### config.mk
export PLATFORM = asap7
export DESIGN_NAME = alu_exec
export DESIGN_NICKNAME = d
export VERILOG_FILES = /design/src/rtl/alu_pkg.sv /design/src/rtl/alu_addsub.sv /design/src/rtl/alu_exec.sv
export SDC_FILE = /design/constraint.sdc
export NUM_CORES = 1
export LEC_CHECK = 0
export BUFFER_PORTS_ARGS = -buffer_cell BUFx2_ASAP7_75t_R
export CORE_ASPECT_RATIO = 1.1
export CORE_MARGIN = 1.2
export CORE_UTILIZATION = 50
export CORNER = BC
export DETAILED_ROUTE_END_ITERATION = 8
export PLACE_DENSITY = 0.67
export SLEW_MARGIN = 20
export SYNTH_ARGS = -nofsm -noshare
export SYNTH_HDL_FRONTEND = slang
export SYNTH_SLANG_ARGS = --single-unit
### constraint.sdc
# times in ps, capacitances in fF
create_clock -name clk -period 570 [get_ports clk]
set_clock_uncertainty 20 [all_clocks]
set_input_delay 28.5 -clock clk [delete_from_list [all_inputs] [get_ports clk]]
set_output_delay 28.5 -clock clk [all_outputs]
set_load 5 [all_outputs]
### src/rtl/alu_pkg.sv
// -----------------------------------------------------------------------------
// alu_pkg
// Shared definitions for the execute-stage ALU slice.
//   ALU_WIDTH      : default operand/result width in bits
//   ALU_*          : 3-bit operation codes driven by the ALU-control decoder
//   alu_uses_sub() : true for the codes that steer the shared adder into
//                    subtract mode (SUB and SLT)
// -----------------------------------------------------------------------------
package alu_pkg;

    localparam int unsigned ALU_WIDTH = 32;

    localparam logic [2:0] ALU_AND = 3'b000;
    localparam logic [2:0] ALU_OR  = 3'b001;
    localparam logic [2:0] ALU_ADD = 3'b010;
    localparam logic [2:0] ALU_NOR = 3'b100;
    localparam logic [2:0] ALU_SUB = 3'b110;
    localparam logic [2:0] ALU_SLT = 3'b111;

    // SLT is resolved from A - B, so it shares the subtract path with SUB.
    function automatic logic alu_uses_sub(input logic [2:0] op);
        logic uses_sub;
        case (op)
            ALU_SUB: uses_sub = 1'b1;
            ALU_SLT: uses_sub = 1'b1;
            default: uses_sub = 1'b0;
        endcase
        return uses_sub;
    endfunction

endpackage

### src/rtl/alu_addsub.sv
// -----------------------------------------------------------------------------
// alu_addsub
// Purely combinational WIDTH-bit adder/subtractor shared by ADD, SUB and SLT.
// Subtraction is formed as a + ~b + 1; the carry-out is not produced.
// Ports:
//   a_i    : operand A
//   b_i    : operand B
//   sub_i  : 1 = compute a_i - b_i, 0 = compute a_i + b_i
//   sum_o  : result modulo 2^WIDTH
//   ovf_o  : two's-complement signed overflow of the selected operation
//   sign_o : most significant bit of sum_o
// -----------------------------------------------------------------------------
module alu_addsub #(
    parameter int WIDTH = 32
) (
    input  logic [WIDTH-1:0] a_i,
    input  logic [WIDTH-1:0] b_i,
    input  logic             sub_i,
    output logic [WIDTH-1:0] sum_o,
    output logic             ovf_o,
    output logic             sign_o
);

    logic [WIDTH-1:0] b_eff_s;
    logic [WIDTH-1:0] cin_s;
    logic [WIDTH-1:0] sum_s;

    // Operand conditioning and the single shared adder. The +1 of the
    // two's-complement negate enters as the carry-in.
    always_comb begin
        b_eff_s = {WIDTH{1'b0}};
        cin_s   = {WIDTH{1'b0}};
        if (sub_i) begin
            b_eff_s = ~b_i;
            cin_s   = {{(WIDTH-1){1'b0}}, 1'b1};
        end else begin
            b_eff_s = b_i;
            cin_s   = {WIDTH{1'b0}};
        end
        sum_s = a_i + b_eff_s + cin_s;
    end

    // Overflow is judged against the effective second operand: operands of
    // equal sign producing a result of the other sign. With b inverted this
    // is exactly the subtract rule (signs of a and b differ, result sign
    // differs from a).
    assign ovf_o  = (a_i[WIDTH-1] == b_eff_s[WIDTH-1]) &&
                    (sum_s[WIDTH-1] != a_i[WIDTH-1]);
    assign sum_o  = sum_s;
    assign sign_o = sum_s[WIDTH-1];

endmodule

### src/rtl/alu_exec.sv
// -----------------------------------------------------------------------------
// alu_exec
// 32-bit MIPS-style execute-stage ALU with registered result and flags.
// Operands sampled on a rising edge with in_valid=1 appear on the outputs
// after that edge; with in_valid=0 the result and flags hold and out_valid
// drops. One result per cycle, no stall.
// Ports:
//   clk       : rising-edge clock
//   rst_n     : asynchronous active-low reset
//   in_valid  : A, B and ALUctrl are valid this cycle
//   A, B      : operands (rs, rt/immediate)
//   ALUctrl   : operation select (see alu_pkg)
//   res       : registered result
//   zero      : registered, 1 when res == 0
//   overflow  : registered signed overflow for ADD/SUB, else 0
//   out_valid : registered copy of in_valid
// -----------------------------------------------------------------------------
module alu_exec
    import alu_pkg::*;
#(
    parameter int WIDTH = ALU_WIDTH
) (
    input  logic             clk,
    input  logic             rst_n,
    input  logic             in_valid,
    input  logic [WIDTH-1:0] A,
    input  logic [WIDTH-1:0] B,
    input  logic [2:0]       ALUctrl,
    output logic [WIDTH-1:0] res,
    output logic             zero,
    output logic             overflow,
    output logic             out_valid
);

    logic             sub_s;
    logic [WIDTH-1:0] sum_s;
    logic             ovf_s;
    logic             sign_s;
    logic             lt_s;

    logic [WIDTH-1:0] alu_res_s;
    logic             alu_ovf_s;

    logic [WIDTH-1:0] res_d;
    logic [WIDTH-1:0] res_q;
    logic             zero_d;
    logic             zero_q;
    logic             ovf_d;
    logic             ovf_q;
    logic             valid_d;
    logic             valid_q;

    assign sub_s = alu_uses_sub(ALUctrl);

    alu_addsub #(
        .WIDTH (WIDTH)
    ) u_addsub (
        .a_i    (A),
        .b_i    (B),
        .sub_i  (sub_s),
        .sum_o  (sum_s),
        .ovf_o  (ovf_s),
        .sign_o (sign_s)
    );

    // Signed less-than: the sign of A - B is wrong exactly when the
    // subtraction overflowed, so XOR corrects it.
    assign lt_s = sign_s ^ ovf_s;

    // Opcode mux; reserved and undefined codes produce zero with no overflow.
    always_comb begin
        alu_res_s = {WIDTH{1'b0}};
        alu_ovf_s = 1'b0;
        case (ALUctrl)
            ALU_AND: begin
                alu_res_s = A & B;
                alu_ovf_s = 1'b0;
            end
            ALU_OR: begin
                alu_res_s = A | B;
                alu_ovf_s = 1'b0;
            end
            ALU_ADD: begin
                alu_res_s = sum_s;
                alu_ovf_s = ovf_s;
            end
            ALU_SUB: begin
                alu_res_s = sum_s;
                alu_ovf_s = ovf_s;
            end
            ALU_SLT: begin
                alu_res_s = {{(WIDTH-1){1'b0}}, lt_s};
                alu_ovf_s = 1'b0;
            end
            ALU_NOR: begin
                alu_res_s = ~(A | B);
                alu_ovf_s = 1'b0;
            end
            default: begin
                alu_res_s = {WIDTH{1'b0}};
                alu_ovf_s = 1'b0;
            end
        endcase
    end

    // Next-state for the output registers. zero is derived from the same
    // value that is loaded into res, so the two registers always agree.
    always_comb begin
        res_d   = res_q;
        zero_d  = zero_q;
        ovf_d   = ovf_q;
        valid_d = in_valid;
        if (in_valid) begin
            res_d  = alu_res_s;
            zero_d = (alu_res_s == {WIDTH{1'b0}});
            ovf_d  = alu_ovf_s;
        end else begin
            res_d  = res_q;
            zero_d = zero_q;
            ovf_d  = ovf_q;
        end
    end

    // Output registers; reset clears any in-flight result immediately.
    always_ff @(posedge clk or negedge rst_n) begin
        if (!rst_n) begin
            res_q   <= {WIDTH{1'b0}};
            zero_q  <= 1'b1;
            ovf_q   <= 1'b0;
            valid_q <= 1'b0;
        end else begin
            res_q   <= res_d;
            zero_q  <= zero_d;
            ovf_q   <= ovf_d;
            valid_q <= valid_d;
        end
    end

    assign res       = res_q;
    assign zero      = zero_q;
    assign overflow  = ovf_q;
    assign out_valid = valid_q;

endmodule

==> results of run 1 <==
registers in the layout, summed over array words and instances (netlist names):
name and flops:
out_valid 1, overflow 1, res 32, zero 1
what timing repair did:
| item | CTS | global route |
|---|---|---|
| hold buffers | 5 | 0 |
| setup endpoints to repair | 0 | 0 |
| endpoints found under the hold margin | 35 | 0 |
worst max-delay path by stage:
stage	from	endpoint	slack, ps	cells after the start
finish	ALUctrl[2]	zero	132	15
CTS	ALUctrl[2]	zero	141	15
detailed placement	ALUctrl[2]	zero	99	15
global placement	ALUctrl[2]	zero	102	15
global route	ALUctrl[2]	zero	124	15
floorplan	ALUctrl[1]	zero	80	19
cell type report:
| class | count | area, um^2 | area share [%] |
|---|---|---|---|
| tap | 120 | 3.499 | 2.697 |
| tie | 35 | 1.531 | 1.180 |
| timing repair buffer | 119 | 8.938 | 6.888 |
| clock buffer | 8 | 0.8894 | 0.6855 |
| inverter | 118 | 5.161 | 3.978 |
| sequential | 35 | 13.27 | 10.23 |
| multi-input combinational | 849 | 96.46 | 74.35 |
cells by family (layout without fill, tap and decap cells):
| kind of cell | count (synthesis) | in the layout | share of synthesized area (%) |
|---|---|---|---|
| flip-flops | 35 | 35 | 10.73 |
| AND/OR/NAND/NOR | 373 | 373 | 28.06 |
| adder cells (fa/ha/maj) | 32 | 32 | 3.456 |
| other | 1 | 35 | 0.03538 |
| XOR/XNOR | 87 | 87 | 11.30 |
| buffers and inverters | 225 | 245 | 11.20 |
| AO/OA/AOI/OAI | 357 | 357 | 35.22 |
routing by layer:
metal	wire length (um)	part of all wire, %	track usage, %	vias up
M1	-	-	-	4081
M6	0	0	0	0
M3	1510	48	21.52	674
M5	94	3.0	2.417	0
M2	1230	39	26.87	5834
M7	0	0	0	-
M4	303	9.7	2.138	63
through the flow:
step	util, %	cells
2_1_floorplan	-	1144
3_3_place_gp	53.22	1271
3_5_place_dp	53.22	1271
4_1_cts	53.74	1284
5_1_grt	53.74	1284
6_report	53.74	1284
tightest hold or removal path, stage by stage:
cell and delay (ps):
BUFx2 10, BUFx2 11, BUFx2 35
power by group through the flow:
stage	clock network (mW)	logic (mW)	registers, mW
floorplan	0	0.355	0.0988
global placement	0	0.403	0.0997
detailed placement	0	0.405	0.0997
CTS	0.0674	0.407	0.0979
global route	0.0702	0.424	0.0985
finish	0.0669	0.409	0.0977
layout by cell type (no fill, tap or decap), drive strengths merged, types with 13 or more instances in the layout:
cell type / synthesis / final
OR4: 24 / 24
DFFASRHQN: 35 / 35
OA21: 60 / 60
AO32: 26 / 26
AO221: 30 / 30
AND3: 52 / 52
AND4: 19 / 19
NOR2: 30 / 30
OR5: 13 / 13
AND2: 55 / 55
OR2: 18 / 18
INV: 118 / 118
TIEHI: 1 / 35
BUF: 107 / 127
AO21: 84 / 84
XOR2: 21 / 21
XNOR2: 66 / 66
OA211: 61 / 61
AOI21: 19 / 19
MAJ: 31 / 31
AOI211: 13 / 13
OAI21: 13 / 13
NAND2: 78 / 78
OR3: 67 / 67
==> metrics.csv, run 1 <==
stage;metric;value;unit
run_status;status;completed;
job;maxcap violations;0;
global_route;GRT Overall Usage;10.91;%
routing;DRC violations left;0;
timing;fin crit period;438.5;ps
timing;final hold slack;1.051;ps
power;Clk pwr share;11.7;%
synthesis;mapped cell area;123.6;um^2
timing;max_slew headroom;53.92;%
synthesis;Post-Syn Instances;1110;
critical_path;r2r setup slk;460;ps
synthesis;synth top area cells;DFFASRHQNx1 11%, XNOR2x2 8.4%, AO21x1 5.9%, OA211x2 5.8%, NAND2x1 5.4%;
clock_network;CTS tree;done;
power;Net Sw Power;0.2571;mW
clock_network;Num CTS Buffers;5;
critical_path;worst r2r src;res[21];
synthesis;post-synthesis sequential area ratio;10.73;%
clock_network;CTS max path bufs;2;
min_path;HP Class;in -> async;
power;PD cells;4423;nW/um^2
layout;Fillers;1438;
floorplanning;chip width;17.39;um
synthesis;number of synthesized register bits;35;
clock_network;Clock Sinks;35;
timing;Final Hold Vio Count;0;
routing;DR iter-0 viols;337;
placed_design;Placer Congestion;0.5930;
power;Max rail drop VDD;2.165;mV
critical_path;Req. time, crit path;586;ps
routing;ANT nets after route;0;
critical_path;Crit path largest cell delay;51;ps
timing;Slew Viols, Final;0;
clock_network;Root Driver;BUFx4;
placed_design;Placed Area;128.5;um^2
routing;Via density;8.296;
power;P_int;0.3166;mW
placed_design;pre-CTS WS;99.22;ps
floorplanning;Chip Height;18.89;um
critical_path;critical path cell sequence;BUFx2, AND2x4, BUFx3, AO31x2, AOI211x1, OAI21x1, AO32x1, OA31x2, AO221x1, XOR2x2, AND3x1, NOR2x1, OA222x2, AND2x2, AO32x2;
global_route;largest net degree at the start of global routing;56;
timing;Setup WS post-layout;131.5;ps
floorplanning;Rows;60;
global_route;global-route wire length before repair;4.763;mm
timing;number of setup violations in the final report;0;
layout;Final nets;1234;
synthesis;area leader, netlist;DFFASRHQNx1;
critical_path;CP max-delay cell;BUFx3;
critical_path;Crit. End Element;flop;
placed_design;Detailed Place HPWL;2.376;mm
placed_design;Port Buffers;104;
layout;Final Instance Area;129.7;um^2
synthesis;FFs w/ async S/R, synth;100.0;%
clock_network;CTS H-Tree Depth;2;
layout;Area Growth Syn to Fin;4.953;%
timing;RSZ-0062 raised after global routing;no;
critical_path;Startpoint Class;input port;
power;Tot Pwr;0.5738;mW
critical_path;FF-to-FF End;res[21];
synthesis;most frequent cell after synthesis;INVx1;
synthesis;Avg Cell Area, Syn;0.1114;um^2
power;static leakage;79.56;nW
layout;share of cells above drive strength 1;40.72;%
global_route;number of global-route vias before repair;9219;
floorplanning;die area;328.6;um^2
clock_network;Clock transition at path regs;15;ps
critical_path;WP buf/inv;2;
power;Switching Share;44.81;%
critical_path;WP data arrival;454;ps
timing;maximum clock rate;2281;MHz
routing;first-pass iteration count of the detailed router;4;
synthesis;Synthesis Warnings;1;
routing;per-cell routed wire length;2.445;um
power;Reg power frac;17.0;%
synthesis;Top FF cell, synth;DFFASRHQNx1;
clock_network;# resized after CTS;0;
power;Logic pwr share;71.3;%
timing;Final TNS setup;0;ps
critical_path;family with the most delay on the worst path;compound AO/OA/AOI/OAI gates;
timing;measured slew at the worst slew-check pin;147.5;ps
floorplanning;Initial Util;51.20;%
global_route;Overflow after GRT;0;
synthesis;top cell type's share of synthesized area;10.73;%
routing;Routed WL;3.139;mm
synthesis;top post-synthesis cells by count;118 x INVx1, 84 x AO21x1, 84 x BUFx2, 77 x NAND2x1, 67 x OR3x1;
clock_network;Post-CTS Setup Repair Bufs;0;
critical_path;crit path kind;in -> reg;
routing;via count;10652;
critical_path;FF-to-FF path depth;2;
critical_path;CP max FO;44;
clock_network;Clock Latency Late Sink;41;ps
layout;# diodes;0;
timing;fin crit share;76.93;%
synthesis;Unique masters post-synth;47;
floorplanning;Core Region;241.4;um^2
floorplanning;IO Pins;105;
No activity file was read; power rests on OpenSTA's default activity.
==> inputs of run 2 (changes only) <==
==> constraint.sdc (replaced) <==
# times in ps, capacitances in fF
create_clock -name clk -period 425 [get_ports clk]
set_clock_uncertainty 20 [all_clocks]
set_input_delay 21.25 -clock clk [delete_from_list [all_inputs] [get_ports clk]]
set_output_delay 21.25 -clock clk [all_outputs]
set_load 5 [all_outputs]
==> metrics.csv, run 2 (synthesized netlist as in run 1, its figures left out) <==
stage;metric;value;unit;change
layout;Area Growth Syn to Fin;7.336;%;
floorplanning;IO Pins;105;;unchanged
placed_design;Detailed Place HPWL;2.531;mm;+6.5%
timing;max_slew headroom;63.45;%;+9.5 points
critical_path;family with the most delay on the worst path;compound AO/OA/AOI/OAI gates;;
critical_path;r2r setup slk;311;ps;-149 ps
clock_network;# resized after CTS;0;;unchanged
min_path;min-delay src;in_valid;;
routing;Routed WL;3.223;mm;+2.7%
power;static leakage;82.18;nW;+3.3%
floorplanning;Rows;60;;unchanged
layout;share of cells above drive strength 1;42.27;%;+1.5 points
min_path;Min-Delay Path Depth;3;;
layout;max FFs per register;32;;unchanged
timing;number of setup violations in the final report;0;;unchanged
floorplanning;Initial Util;51.20;%;unchanged
critical_path;Crit. End Element;flop;;
clock_network;Post-CTS Setup Repair Bufs;0;;unchanged
placed_design;Port Buffers;104;;unchanged
critical_path;WP data arrival;393;ps;-61 ps
timing;fin crit period;375.4;ps;
critical_path;crit path kind;in -> reg;;
power;PD cells;6105;nW/um^2;+38%
global_route;number of global-route vias before repair;9511;;+3.2%
timing;measured slew at the worst slew-check pin;117.0;ps;-30.50 ps
routing;Via density;8.440;;+1.7%
routing;M3 Wirelength;1.585;mm;+5.0%
routing;M4 wire length;328;um;+8.3%
clock_network;CTS tree;done;;
timing;Final Hold Vio Count;0;;unchanged
critical_path;FF-to-FF path depth;2;;unchanged
power;Max rail drop VDD;2.984;mV;+38%
clock_network;CTS max path bufs;2;;unchanged
layout;most common cell after layout, fill and taps aside;INVx1;;
layout;most frequent cells in the layout;118 x INVx1, 112 x BUFx2, 82 x AO21x1;;
clock_network;Clock Latency Late Sink;41;ps;about the same
job;maxcap violations;0;;unchanged
clock_network;Root Driver;BUFx4;;
routing;DRC violations left;0;;unchanged
min_path;HP Class;in -> reg;;
routing;M2 WL;1.217;mm;-1.1%
layout;final std cells w/o fill;1310;;+2.0%
layout;Core Util, Final;54.96;%;+1.2 points
global_route;largest net degree at the start of global routing;51;;-8.9%
routing;DR iter-0 viols;300;;-11%
floorplanning;chip width;17.39;um;unchanged
critical_path;critical path cell sequence;BUFx2, AND2x4, BUFx6f, BUFx6f, XNOR2x2, AO221x1, AO21x1, AO32x1, OA31x2, AO221x1, XOR2x2, AND3x1, NOR2x1, OA222x2, AND2x2, AO32x2;;
placed_design;Placed Area;130.9;um^2;+1.9%
clock_network;Num CTS Buffers;5;;unchanged
layout;# diodes;0;;unchanged
clock_network;Clock transition at path regs;15;ps;about the same
critical_path;worst r2r src;res[28];;
run_status;status;completed;;
critical_path;CP max-delay cell;AO221x1;;
critical_path;Crit path largest cell delay;39;ps;-11 ps
clock_network;Clock Sinks;35;;unchanged
layout;Final nets;1260;;+2.1%
layout;Final Instance Area;132.7;um^2;+2.3%
critical_path;FF-to-FF End;res[28];;
timing;Slew Viols, Final;0;;unchanged
timing;maximum clock rate;2664;MHz;
placed_design;Placer Congestion;0.6248;;+5.4%
floorplanning;Chip Height;18.89;um;unchanged
critical_path;Startpoint Class;input port;;
clock_network;CTS H-Tree Depth;2;;unchanged
routing;via count;11056;;+3.8%
global_route;global-route wire length before repair;4.949;mm;+3.9%
power;Tot Pwr;0.8101;mW;+41%
layout;Fillers;1389;;-3.4%
timing;fin crit share;88.34;%;
routing;per-cell routed wire length;2.460;um;+0.64%
placed_design;Placed Instances;1294;;+1.8%
global_route;GRT Overall Usage;11.33;%;+0.42 points
clock_network;cts hold-fix bufs;8;;+3
min_path;Worst Hold End;out_valid;;
critical_path;WP buf/inv;3;;+1
critical_path;Req. time, crit path;443;ps;-143 ps
global_route;Overflow after GRT;0;;unchanged
routing;first-pass iteration count of the detailed router;4;;unchanged
floorplanning;Core Region;241.4;um^2;unchanged
routing;ANT nets after route;0;;unchanged
floorplanning;die area;328.6;um^2;unchanged
timing;RSZ-0062 raised after global routing;no;;
critical_path;CP max FO;18;;-59%
==> run 2: stage by stage <==
step	setup WS (ps)	setup TNS, ps	hold WS (ps)
final	49.57	0	4.671
after global routing	43.02	0	5.597
after CTS	51.03	0	4.937
after detailed placement	7.611	0	24.23
after global placement	9.251	0	23.87
after floorplan	-15.34	-15.34	-24.54
==> run 2: worst max-delay path by stage <==
stage / from / end / slack, ps / cells past startpoint
global placement: ALUctrl[2] / zero / 9 / 16
floorplan: ALUctrl[1] / zero / -15 / 19
CTS: ALUctrl[2] / zero / 51 / 16
detailed placement: ALUctrl[2] / zero / 8 / 16
global route: ALUctrl[2] / zero / 43 / 16
finish: ALUctrl[2] / zero / 50 / 16
==> run 2: final cells by class <==
cell class	count	area [um^2]	share of cell area [%]
tap	120	3.499	2.637
timing repair buffer	145	11.52	8.680
multi-input combinational	849	96.51	72.73
tie	35	1.531	1.154
inverter	118	5.161	3.890
sequential	35	13.27	9.999
clock buffer	8	1.210	0.9120
==> run 2: worst reg2reg max path, stage by stage (launching register included) <==
cell and delay, ps:
DFFASRHQNx1 48, NAND2x1 15, OA21x2 19
==> run 2: routing by layer <==
metal / vias up / share of wire [%] / global-route usage, %
M4: 84 / 10 / 2.054
M1: 4133 / - / -
M6: 0 / 0 / 0
M5: 0 / 2.9 / 2.065
M3: 764 / 49 / 23.04
M7: - / 0 / 0
M2: 6075 / 38 / 27.64
==> run 2: power breakdown <==
group	switching, mW	internal [mW]	leakage [nW]	total (mW)
clock network	0.0431	0.0754	1.07	0.119
registers	0.0105	0.121	4.10	0.132
logic	0.298	0.262	77.0	0.560
==> inputs of run 3 (changes only) <==
--- a/config.mk
+++ b/config.mk
@@ -5,13 +5,14 @@
 export SDC_FILE = /design/constraint.sdc
 export NUM_CORES = 1
 export LEC_CHECK = 0
+export ABC_AREA = 1
 export BUFFER_PORTS_ARGS = -buffer_cell BUFx2_ASAP7_75t_R
 export CORE_ASPECT_RATIO = 1.1
 export CORE_MARGIN = 1.2
-export CORE_UTILIZATION = 50
+export CORE_UTILIZATION = 61
 export CORNER = BC
 export DETAILED_ROUTE_END_ITERATION = 8
-export PLACE_DENSITY = 0.67
+export PLACE_DENSITY = 0.81
 export SLEW_MARGIN = 20
 export SYNTH_ARGS = -nofsm -noshare
 export SYNTH_HDL_FRONTEND = slang
==> metrics.csv, run 3 <==
stage;metric;value;unit;change
clock_network;CTS max path bufs;2;;unchanged
floorplanning;Chip Height;16.50;um;-13%
layout;most frequent cells in the layout;172 x INVx1, 147 x NOR2x1, 126 x NAND2x1;;
critical_path;Crit. End Element;flop;;
layout;area used by multi-input combinational logic;85.23;um^2;-12%
layout;Final nets;1241;;-1.5%
layout;# diodes;0;;unchanged
synthesis;FFs w/ async S/R, synth;100.0;%;unchanged
clock_network;CTS H-Tree Depth;2;;unchanged
clock_network;Clock transition at path regs;15;ps;about the same
timing;measured slew at the worst slew-check pin;129.6;ps;+12.66 ps
min_path;HP Class;in -> reg;;
routing;per-cell routed wire length;1.877;um;-24%
layout;Area Growth Syn to Fin;9.618;%;
timing;Slew Viols, Final;0;;unchanged
clock_network;Clock Latency Late Sink;41;ps;about the same
placed_design;Port Buffers;104;;unchanged
floorplanning;Initial Util;62.80;%;+12 points
synthesis;Synthesis Warnings;1;;unchanged
power;Max rail drop VDD;2.099;mV;-30%
min_path;min-delay src;in_valid;;
clock_network;Num CTS Buffers;5;;unchanged
run_status;status;completed;;
timing;Final TNS setup;0;ps;unchanged
floorplanning;Core Region;175.5;um^2;-27%
routing;DR iter-0 viols;175;;-42%
layout;sequential cell area;13.27;um^2;unchanged
critical_path;Startpoint Class;input port;;
job;maxcap violations;0;;unchanged
clock_network;Root Driver;BUFx4;;
routing;DRC violations left;0;;unchanged
routing;Via density;7.034;;-17%
critical_path;crit path kind;in -> reg;;
synthesis;mapped cell area;110.2;um^2;-11%
global_route;global-route wire length before repair;3.905;mm;-21%
synthesis;most frequent cell after synthesis;INVx1;;
clock_network;Post-CTS Setup Repair Bufs;0;;unchanged
global_route;GRT Overall Usage;11.82;%;+0.49 points
floorplanning;die area;251.0;um^2;-24%
synthesis;area leader, netlist;OAI21x1;;
routing;first-pass iteration count of the detailed router;4;;unchanged
synthesis;synth top area cells;OAI21x1 12%, DFFASRHQNx1 12%, NOR2x1 12%, AOI21x1 12%, NAND2x1 10%;;
layout;most common cell after layout, fill and taps aside;INVx1;;
synthesis;Avg Cell Area, Syn;0.1049;um^2;-5.8%
placed_design;Detailed Place HPWL;2.015;mm;-20%
routing;ANT nets after route;0;;unchanged
floorplanning;IO Pins;105;;unchanged
global_route;largest net degree at the start of global routing;51;;unchanged
clock_network;# resized after CTS;0;;unchanged
layout;share of cells above drive strength 1;22.63;%;-20 points
timing;Final Hold Vio Count;0;;unchanged
floorplanning;chip width;15.22;um;-13%
critical_path;Setup crit start;ALUctrl[1];;
clock_network;CTS tree;done;;
timing;final hold slack;6.924;ps;+2.253 ps
critical_path;WP data arrival;345;ps;-48 ps
clock_network;Clock Sinks;35;;unchanged
global_route;number of global-route vias before repair;8248;;-13%
layout;Fillers;1054;;-24%
synthesis;Top FF cell, synth;DFFASRHQNx1;;
power;static leakage;71.09;nW;-13%
synthesis;top post-synthesis cells by count;172 x INVx1, 147 x NOR2x1, 126 x NAND2x1, 117 x OAI21x1, 110 x AOI21x1;;
global_route;Overflow after GRT;0;;unchanged
routing;via count;8954;;-19%
critical_path;Req. time, crit path;432;ps;-10 ps
timing;RSZ-0062 raised after global routing;no;;
synthesis;Unique masters post-synth;33;;-30%
timing;number of setup violations in the final report;0;;unchanged
routing;Routed WL;2.390;mm;-26%
synthesis;Post-Syn Instances;1051;;-5.3%
timing;fin crit share;79.58;%;-8.8 points
timing;maximum clock rate;2957;MHz;+11%
critical_path;worst r2r src;res[0];;
clock_network;cts hold-fix bufs;8;;unchanged
synthesis;post-synthesis sequential area ratio;12.04;%;+1.3 points
timing;fin crit period;338.2;ps;-37.20 ps
floorplanning;Rows;51;;-15%
power;PD cells;6042;nW/um^2;-1.0%
layout;max FFs per register;32;;unchanged
placed_design;Placer Congestion;0.6270;;+0.35%
timing;max_slew headroom;59.49;%;-4.0 points
synthesis;top cell type's share of synthesized area;12.38;%;+1.7 points
synthesis;number of synthesized register bits;35;;unchanged
critical_path;CP max FO;50;;+32
-- run 3: worst paths after layout --
kind                            endpoint  slack [ps]  cells past startpoint
worst max register to register    res[0]         322                      2
worst min register to register    res[3]          27                      2
max in group asynchronous        res[25]         323                      6
min in group asynchronous           zero          12                      6
worst min-delay path              res[2]           7                      3
worst max-delay path                zero          87                     19
-- run 3: report_power, final --
| part | internal, mW | switching, mW | leakage [nW] | total, mW |
|---|---|---|---|---|
| logic | 0.194 | 0.327 | 66.6 | 0.521 |
| clock network | 0.0499 | 0.0399 | 0.696 | 0.0898 |
| registers | 0.113 | 0.00674 | 3.83 | 0.119 |
-- run 3: worst max-delay path: stages --
cell and delay, ps:
BUFx2 14, BUFx6f 31, AOI21x1 22, INVx1 17, NAND2x1 13, FAx1 28, OAI21x1 19, OAI21x1 22
NAND2x2 10, NAND2x2 13, NAND2x2 9, NAND2x1 13, AOI21x1 14, XOR2x1 20, AOI21x1 17, NAND2x1 11
NOR2x1 10, NAND2x1 8, OAI21x1 9
-- run 3: layout make-up --
type                    count  area share, %
inverters                 173          6.276
repair buffers            122          7.724
tie cells                  35          1.267
well taps                 102          2.462
clock buffers               8         0.7362
multi-input cells         798          70.55
flip-flops and latches     35          10.98
-- run 3: cell families (layout without fill, tap and decap cells) --
logic type,after synthesis,after routing,synth area share [%]
buf+inv,217,303,10.58
flops,35,35,12.04
other cells,1,35,0.03969
simple gates,417,417,35.40
fa+ha+maj,3,3,0.4233
xor+xnor,69,69,10.16
compound gates,309,309,31.35
-- run 3: through the flow --
step	util [%]	std cells	instance area (um^2)	power, mW	worst slack (ps)
2_1_floorplan	-	1085	111.7	0.5583	91.89
3_3_place_gp	68.00	1257	119.3	0.6347	59.08
3_5_place_dp	68.00	1257	119.3	0.6386	54.64
4_1_cts	68.84	1273	120.8	0.7292	96.81
5_1_grt	68.84	1273	120.8	0.7577	82.25
6_report	68.84	1273	120.8	0.7300	86.77
-- run 3: layer usage --
metal	routed length [um]	global-route usage (%)	up-vias	share of wire [%]
M1	-	-	3575	-
M2	905	28.44	4791	38
M3	1161	24.29	524	49
M4	254	2.004	64	11
M5	68	2.314	0	2.8
M6	0	0	0	0
M7	0	0	-	0
